`src/rtl/klein80_seq_ctrl.sv`:
```
// ============================================================================
// klein80_seq_ctrl : job sequencer streaming key/plaintext bytes into a
//                    byte-serial klein_80 core and collecting its ciphertext.
// Revision 1.0
// ============================================================================
`default_nettype none

module klein80_seq_ctrl #(
  parameter int unsigned TIMEOUT = 1023,
  parameter int unsigned TO_W    = 10
) (
  input  logic        ck_i,
  input  logic        rst_i,
  input  logic        req_valid_i,
  output logic        req_ready_o,
  input  logic [63:0] req_pt_i,
  input  logic [79:0] req_key_i,
  output logic        rsp_valid_o,
  input  logic        rsp_ready_i,
  output logic [63:0] rsp_ct_o,
  output logic        rsp_err_o,
  output logic        busy_o,
  output logic        core_start_o,
  output logic [7:0]  core_inp_o,
  output logic [7:0]  core_key_o,
  input  logic        core_ready_i,
  input  logic [7:0]  core_out_i
);

  typedef enum logic [2:0] {
    S_IDLE   = 3'd0,
    S_LOAD   = 3'd1,
    S_WAIT   = 3'd2,
    S_UNLOAD = 3'd3,
    S_RESP   = 3'd4
  } state_e;

  localparam logic [TO_W-1:0] WD_LAST = TO_W'(TIMEOUT - 1);
  localparam logic [TO_W-1:0] WD_ONE  = TO_W'(1);

  state_e          state_q, state_d;
  logic [63:0]     pt_q, pt_d;
  logic [79:0]     key_q, key_d;
  logic [3:0]      cnt_q, cnt_d;
  logic [TO_W-1:0] wd_q, wd_d;
  logic [63:0]     ct_q, ct_d;
  logic            err_q, err_d;
  logic            start_q, start_d;
  logic [7:0]      inp_q, inp_d;
  logic [7:0]      kb_q, kb_d;
  logic            rdy_q;

  logic            req_ready;
  logic            accept;
  logic            rdy_evt;
  logic            wd_exp;

  assign req_ready = (state_q == S_IDLE) && !rst_i;
  assign accept    = req_valid_i && req_ready;
  // Only a fresh rising edge counts; a level left high by an earlier job is ignored.
  assign rdy_evt   = core_ready_i && !rdy_q;
  assign wd_exp    = (wd_q >= WD_LAST);

  always_comb begin
    state_d = state_q;
    pt_d    = pt_q;
    key_d   = key_q;
    cnt_d   = cnt_q;
    wd_d    = wd_q;
    ct_d    = ct_q;
    err_d   = err_q;
    start_d = 1'b0;
    inp_d   = inp_q;
    kb_d    = kb_q;

    case (state_q)
      S_IDLE: begin
        if (accept) begin
          // Byte 0 goes straight to the core outputs; the rest wait in shift registers.
          state_d = S_LOAD;
          inp_d   = req_pt_i[63:56];
          kb_d    = req_key_i[79:72];
          pt_d    = {req_pt_i[55:0], 8'h00};
          key_d   = {req_key_i[71:0], 8'h00};
          start_d = 1'b1;
          cnt_d   = 4'd0;
          ct_d    = 64'h0;
          err_d   = 1'b0;
        end
      end

      S_LOAD: begin
        if (cnt_q == 4'd9) begin
          state_d = S_WAIT;
          inp_d   = 8'h00;
          kb_d    = 8'h00;
          wd_d    = '0;
        end else begin
          inp_d = pt_q[63:56];
          kb_d  = key_q[79:72];
          pt_d  = {pt_q[55:0], 8'h00};
          key_d = {key_q[71:0], 8'h00};
          cnt_d = cnt_q + 4'd1;
        end
      end

      S_WAIT: begin
        if (rdy_evt) begin
          ct_d    = {ct_q[55:0], core_out_i};
          cnt_d   = 4'd1;
          state_d = S_UNLOAD;
        end else if (wd_exp) begin
          ct_d    = 64'h0;
          err_d   = 1'b1;
          state_d = S_RESP;
        end else begin
          wd_d = wd_q + WD_ONE;
        end
      end

      S_UNLOAD: begin
        ct_d = {ct_q[55:0], core_out_i};
        if (cnt_q == 4'd7) begin
          state_d = S_RESP;
        end else begin
          cnt_d = cnt_q + 4'd1;
        end
      end

      S_RESP: begin
        if (rsp_ready_i) begin
          state_d = S_IDLE;
        end
      end

      default: begin
        state_d = S_IDLE;
      end
    endcase
  end

  always_ff @(posedge ck_i) begin
    if (rst_i) begin
      state_q <= S_IDLE;
      pt_q    <= 64'h0;
      key_q   <= 80'h0;
      cnt_q   <= 4'd0;
      wd_q    <= '0;
      ct_q    <= 64'h0;
      err_q   <= 1'b0;
      start_q <= 1'b0;
      inp_q   <= 8'h00;
      kb_q    <= 8'h00;
      rdy_q   <= 1'b0;
    end else begin
      state_q <= state_d;
      pt_q    <= pt_d;
      key_q   <= key_d;
      cnt_q   <= cnt_d;
      wd_q    <= wd_d;
      ct_q    <= ct_d;
      err_q   <= err_d;
      start_q <= start_d;
      inp_q   <= inp_d;
      kb_q    <= kb_d;
      rdy_q   <= core_ready_i;
    end
  end

  assign req_ready_o  = req_ready;
  assign rsp_valid_o  = (state_q == S_RESP);
  assign rsp_ct_o     = ct_q;
  assign rsp_err_o    = err_q;
  assign busy_o       = (state_q != S_IDLE);
  assign core_start_o = start_q;
  assign core_inp_o   = inp_q;
  assign core_key_o   = kb_q;

endmodule

`default_nettype wire
```
`config.mk`:
```
export PLATFORM = ihp-sg13g2
export DESIGN_NAME = klein80_seq_ctrl
export DESIGN_NICKNAME = d
export VERILOG_FILES = /design/src/rtl/klein80_seq_ctrl.sv
export SDC_FILE = /design/constraint.sdc
export NUM_CORES = 1
export LEC_CHECK = 0
export BUFFER_PORTS_ARGS = -buffer_cell sg13g2_buf_1
export CAP_MARGIN = 40
export CORE_MARGIN = 25
export CORE_UTILIZATION = 50
export CTS_BUF_LIST = sg13g2_buf_16
export DETAILED_ROUTE_END_ITERATION = 10
export GPL_TIMING_DRIVEN = 0
export PLACE_DENSITY = 0.78
export SYNTH_ARGS = -nofsm -noshare
export SYNTH_HDL_FRONTEND = slang
export SYNTH_SLANG_ARGS = --single-unit
```
`constraint.sdc`:
```
create_clock -name ck_i -period 1.15 [get_ports ck_i]
set_input_delay 0.23 -clock ck_i [delete_from_list [all_inputs] [get_ports ck_i]]
set_output_delay 0.23 -clock ck_i [all_outputs]
set_load 0.02 [all_outputs]
```
### After elaboration in Yosys (flattened, before gate mapping)

Cells that the tools add are included.

* add/subtract/negate cells: 2
* multiply operators: 0
* divide/modulo/power cells: 0
* order comparisons: 1
* equality and inequality tests: 17
* shift-type cells: 0
* muxes and demuxes: 37
* bitwise logic cells: 1
* reductions and logical operators: 20

Operators by type and width (count)
* $mux W64: 5
* $pmux W64 S3: 1
* $mux W80: 2
* $pmux W80 S2: 1
* $pmux W64 S2: 1
* $mux W8: 4
* $pmux W8 S2: 2
* $mux W10: 3
* $pmux W10 S2: 1
* $mux W3: 6
* $ne A2 B2 Y1 const B: 9
* $mux W4: 4
* $pmux W4 S4: 1
* $pmux W3 S5: 1
* $add A10 B1 Y10 const B: 1
* $ge A10 B10 Y1 const B: 1
* $reduce_and A5 Y1: 2
* $reduce_and A4 Y1: 2
* $eq A3 B2 Y1 const B: 2
* $reduce_and A3 Y1: 2
* $reduce_bool A2 Y1: 3
* $reduce_bool A3 Y1: 2
* $add A4 B1 Y4 const B: 1
* $eq A4 B3 Y1 const B: 1
* 14 further kinds: 20

* flip-flop bits (word level): 244
* bits in latches: 0
* memory bits (writable): 0
* bits in read-only memories: 0
* input bits: 157
* output and inout port bits: 85
* word-level logic and storage cells: 89
* memories: 0

### Logic depth before layout (Yosys ltp)

* depth in word-level cells: 5
* mapped depth: 11
* mapped depth without buffers: 6

### Worst setup path before layout

Ideal clock, no wire load.

* kind: reg2reg
* start: reg state_q[1]
* end: reg ct_q[40], in the netlist rsp_ct_o[40]
* setup time: 0.124 ns
* data arrival time: 1.164 ns
* required time: 1.026 ns
* path slack: -0.138 ns
* cell stages (with the launch flop): 12
* buffers on the path: 5
* clock period less this slack: 1.288 ns
* cells stage by stage: dfrbpq_1 buf_4 or3_1 buf_2 nor2_1 buf_2 o21ai_1 or2_1 buf_8 buf_8 a22oi_1 nor2_1

* longest elaborated chain between the ends: 5
* elaborated cells on any way between the ends: 10
* classes of those cells: 4 x eq/ne; 1 x mux; 5 x reduce/logical

RTL lines
* start, declared: RTL line 41 `state_e state_q, state_d;`
* start signal, assigned: RTL line 156 `state_q <= state_d;`
* $logic_not A3 Y1: RTL line 58, 76
* $logic_and A1 B1 Y1: RTL line 58 `assign req_ready = (state_q == S_IDLE) && !rst_i;`
* $logic_and A1 B1 Y1: RTL line 59 `assign accept = req_valid_i && req_ready;`
* $ne A2 B2 Y1 (no line)
* $reduce_and A3 Y1 (no line)
* end signal, assigned: RTL line 161 `ct_q <= ct_d;`
* end, declared: RTL line 46 `logic [63:0] ct_q, ct_d;`

Several ways; a longest one is shown, not always the timed one.
A chain may end at the register's enable or synchronous reset.

### Final worst setup path

* start: reg state_q[0]
* end: reg ct_q[31], in the netlist rsp_ct_o[31]

The elaborated chain is that of the path after synthesis.

==> Implementation_results.wiki <==
{| class="wikitable"
! Metric !! Value
|-
| Final Hold Violating Endpoints || 0
|-
| Cell-by-cell listing of the critical path || or3_1 -> nor2_2 -> buf_16 -> o21ai_1 -> or2_1 -> buf_8 -> buf_2 -> buf_16 -> buf_16 -> a22oi_1 -> nor2_1
|-
| Detailed placement HPWL || 38.9 mm
|-
| Largest fanout on the critical path || 8
|-
| Detailed-route wire length per cell || 31.6 um
|-
| Floorplan die area || 62,900 um2
|-
| Tap cells || 0
|-
| Count of buffers from port buffering || 240
|-
| Transition time of the tightest slew-check pin || 0.286 ns
|-
| Detailed-route via count || 10,500
|-
| Ratio of routed vias to standard cells || 5.81
|-
| Total Routed Length || 56.8 mm
|-
| Number of iterations in the first detailed-routing pass || 5
|-
| Pins over their slew limit || 0
|-
| Static Leak || 0.807 uW
|-
| Netlist area before placement || 20,200 um2
|-
| Total setup violations reported at the end of the flow || 225
|-
| Combinational share of power || 0.409
|-
| Combinational family with the most area after synthesis || simple AND/OR/NAND/NOR gates
|-
| Crit Path Category || flop to flop
|-
| Worst relative slew slack || 0.886
|-
| Worst path buffer plus inverter count || 5
|-
| Sequential element share of the synthesized area || 0.554
|-
| Global placement routability congestion || 0.575
|-
| Failing checks || setup timing
|-
| Post-detailed-route count of antenna-violating nets || 0
|-
| Aggregate global-route resource usage || 0.113
|-
| Synthesized-area fraction occupied by and/or/nand/nor cells || 0.202
|-
| Clock power frac || 0.214
|-
| Multi-input gate area || 9450 um2
|-
| Starting utilization of the core area || 0.512
|-
| Number of buffers between clock root and the deepest sink || 3
|-
| Library cell appearing most often on the critical path || buf_16
|-
| Final Critical Period || 1.48 ns
|-
| Peak per-stage delay on the critical path || 0.21 ns
|-
| Number of max-fanout violations in the final report || 0
|-
| DR DRC count || 0
|-
| Fraction of synthesized cell area in xor and xnor cells || 0.00144
|-
| Required arrival time at the worst endpoint || 1.28 ns
|-
| Setup crit end kind || flop
|-
| Number of warnings issued by yosys || 1
|-
| Part of the cycle the worst path needs || 1.29
|-
| First-pass GRT wire length || 80.7 mm
|-
| Area occupied by registers || 11,200 um2
|-
| Biggest area consumer among synthesized cells || dfrbpq_1
|-
| Core Rows || 52
|-
| Worst clock skew || 0.00719 ns
|-
| Final Net Count || 1,956
|-
| Clock tree from TritonCTS || built
|-
| Hold WC Path Type || input port to flop
|-
| Die H || 251 um
|-
| Most numerous cell types in the synthesized netlist || nor2_1, dfrbpq_1, mux2_1
|-
| Top delay family on crit path || simple AND/OR/NAND/NOR gates
|-
| Number of clock buffers inserted by TritonCTS || 38
|-
| Slowest-stage cell, CP || dfrbpq_2
|-
| Via count of the first global-routing pass || 10,600
|-
| Number of maximum-capacitance violations || 0
|-
| Flip-flop and latch count after synthesis || 228
|-
| Largest net degree at the start of global routing || 9
|-
| Share of final-layout standard cells stronger than drive strength 1 || 0.309
|-
| Dominant cell by count in the synthesized netlist || nor2_1
|-
| Count of non-filler cells in the finished layout || 1,801
|-
| Clock insertion delay at the later pin of the skew report || 0.25 ns
|-
| Area added between synthesis and finish || 57.9%
|-
| Number of placed I/O pins || 242
|-
| Compound-cell area share of the yosys netlist || 0.0694
|-
| Width of the die || 251 um
|-
| Leading post-synthesis cells by cell area || dfrbpq_1, nor2_1, mux2_1
|-
| Total instance count after detailed placement || 1,664
|-
| Result of the run || finished with violations
|-
| Portion of netlist area occupied by mux cells || 0.116
|-
| Number of levels the H-tree was split into || 3
|-
| Syn Area/Cell || 18.2 um2
|-
| F_max || 674 MHz
|-
| Overall power of the completed layout || 36,000 uW
|-
| Share of the synthesized area in the top cell type || 0.554
|-
| Clock-pin transition on the worst setup and hold timing paths || 0.02 ns
|-
| Synth Instances || 1,109
|-
| Largest voltage drop on the vdd net || 15.4 mV
|-
| Total of fill cells in the finished design || 1,342
|-
| Setup repair after global routing missed its margin || true
|-
| Number of unique standard cell types used by synthesis || 32
|-
| Type of origin of the critical path || flop
|-
| Final core utilization || 0.809
|-
| Cts hold-fix bufs || 0
|-
| Part of the total power dissipated in sequential elements || 0.377
|-
| Top FF cell, synth || dfrbpq_1
|-
| Sum of overflow across all layers after global routing || 0
|-
| Initial antenna violation count || 0
|-
| Final setup slack of the worst path || -0.335 ns
|-
| Switching pwr || 9150 uW
|-
| Switching share of total power || 0.254
|-
| TritonCTS Sinks || 228
|-
| Placeable core region || 39,300 um2
|-
| Antenna diode instance count || 0
|-
| PwrDens || 1130 nW/um2
|-
| Critical path arrival || 1.61 ns
|-
| Root Buffer || buf_16
|-
| Cell internal pwr || 26,800 uW
|-
| Number of violations reported at the end of detailed-routing iteration 0 || 643
|}
[cells in the final DEF, fill, tap and decap left out, types with 5 or more instances in the layout]
cell      count
a21oi_1      15
a22oi_1      99
buf_1       351
buf_16      116
buf_2        33
buf_4        11
buf_8        51
dfrbpq_1    218
dfrbpq_2     10
inv_1         7
mux2_1      129
nor2_1      139
nor2_2      202
nor2b_1       6
nor3_1        5
nor3_2      119
o21ai_1      14
tiehi       228
[flip-flops by register name, indices dropped and copies added, names as in the netlist]
name          count
pt_q             56
state_q           3
core_start_o      1
cnt_q             4
core_key_o        8
core_inp_o        8
rdy_q             1
rsp_err_o         1
key_q            72
rsp_ct_o         64
wd_q             10
[kinds of logic (layout without fill, tap and decap cells)]
family | after synthesis | after routing
AO/OA/AOI/OAI | 133 | 133
XOR/XNOR | 2 | 2
buffers and inverters | 107 | 572
flip-flops | 228 | 228
multiplexers | 129 | 129
other | 1 | 228
AND/OR/NAND/NOR | 509 | 509
[power groups by stage]
stage / clock network, uW / registers, uW / logic, uW
floorplan: 0 / 13400 / 5570
global placement: 0 / 13500 / 6920
detailed placement: 0 / 13500 / 7640
CTS: 7710 / 13500 / 13000
global route: 8020 / 13700 / 15500
finish: 7690 / 13600 / 14700
[per-layer routing]
| metal | wire, um | GRT usage | share of wire |
|---|---|---|---|
| Metal2 | 31000 | 0.300 | 0.55 |
| Metal3 | 23000 | 0.164 | 0.40 |
| Metal4 | 2850 | 0.00333 | 0.050 |
| Metal5 | 9 | 0 | 0.00016 |
[through the flow]
step / area [um2] / hold slack [ns] / TNS [ns] / worst slack, ns
finish: 31800 / 0.147 / -46.75 / -0.335
global route: 31800 / 0.122 / -62.09 / -0.397
CTS: 30800 / 0.116 / -43.85 / -0.282
detailed placement: 24700 / 0.285 / -226.17 / -1.54
global placement: 24100 / 0.278 / -46.68 / -0.268
floorplan: 22400 / 0.265 / -8.40 / -0.0804
[final cells by class]
| type | instances | area share |
|---|---|---|
| repair buffers | 440 | 0.188 |
| tie cells | 228 | 0.0520 |
| multi-input cells | 773 | 0.297 |
| flip-flops and latches | 228 | 0.351 |
| plain buffers | 81 | 0.0510 |
| clock inverters | 1 | 0.000342 |
| inverters | 9 | 0.00177 |
| clock buffers | 41 | 0.0584 |
[path summary, 6_finish.rpt]
path                              startpoint           end  slack (ns)  cells past startpoint
worst max-delay path              state_q[0]  rsp_ct_o[31]       -0.33                     11
worst min-delay path            core_ready_i         rdy_q        0.15                      2
worst max register to register    state_q[0]  rsp_ct_o[31]       -0.33                     11
worst min register to register     key_q[47]     key_q[47]        0.31                      2
[what timing repair did]
action	in CTS	in global routing
endpoints found under the setup margin	229	230
pin swaps	150	95
setup buffers	88	43
gates resized for setup	478	145
No activity file was read; power rests on OpenSTA's default activity.
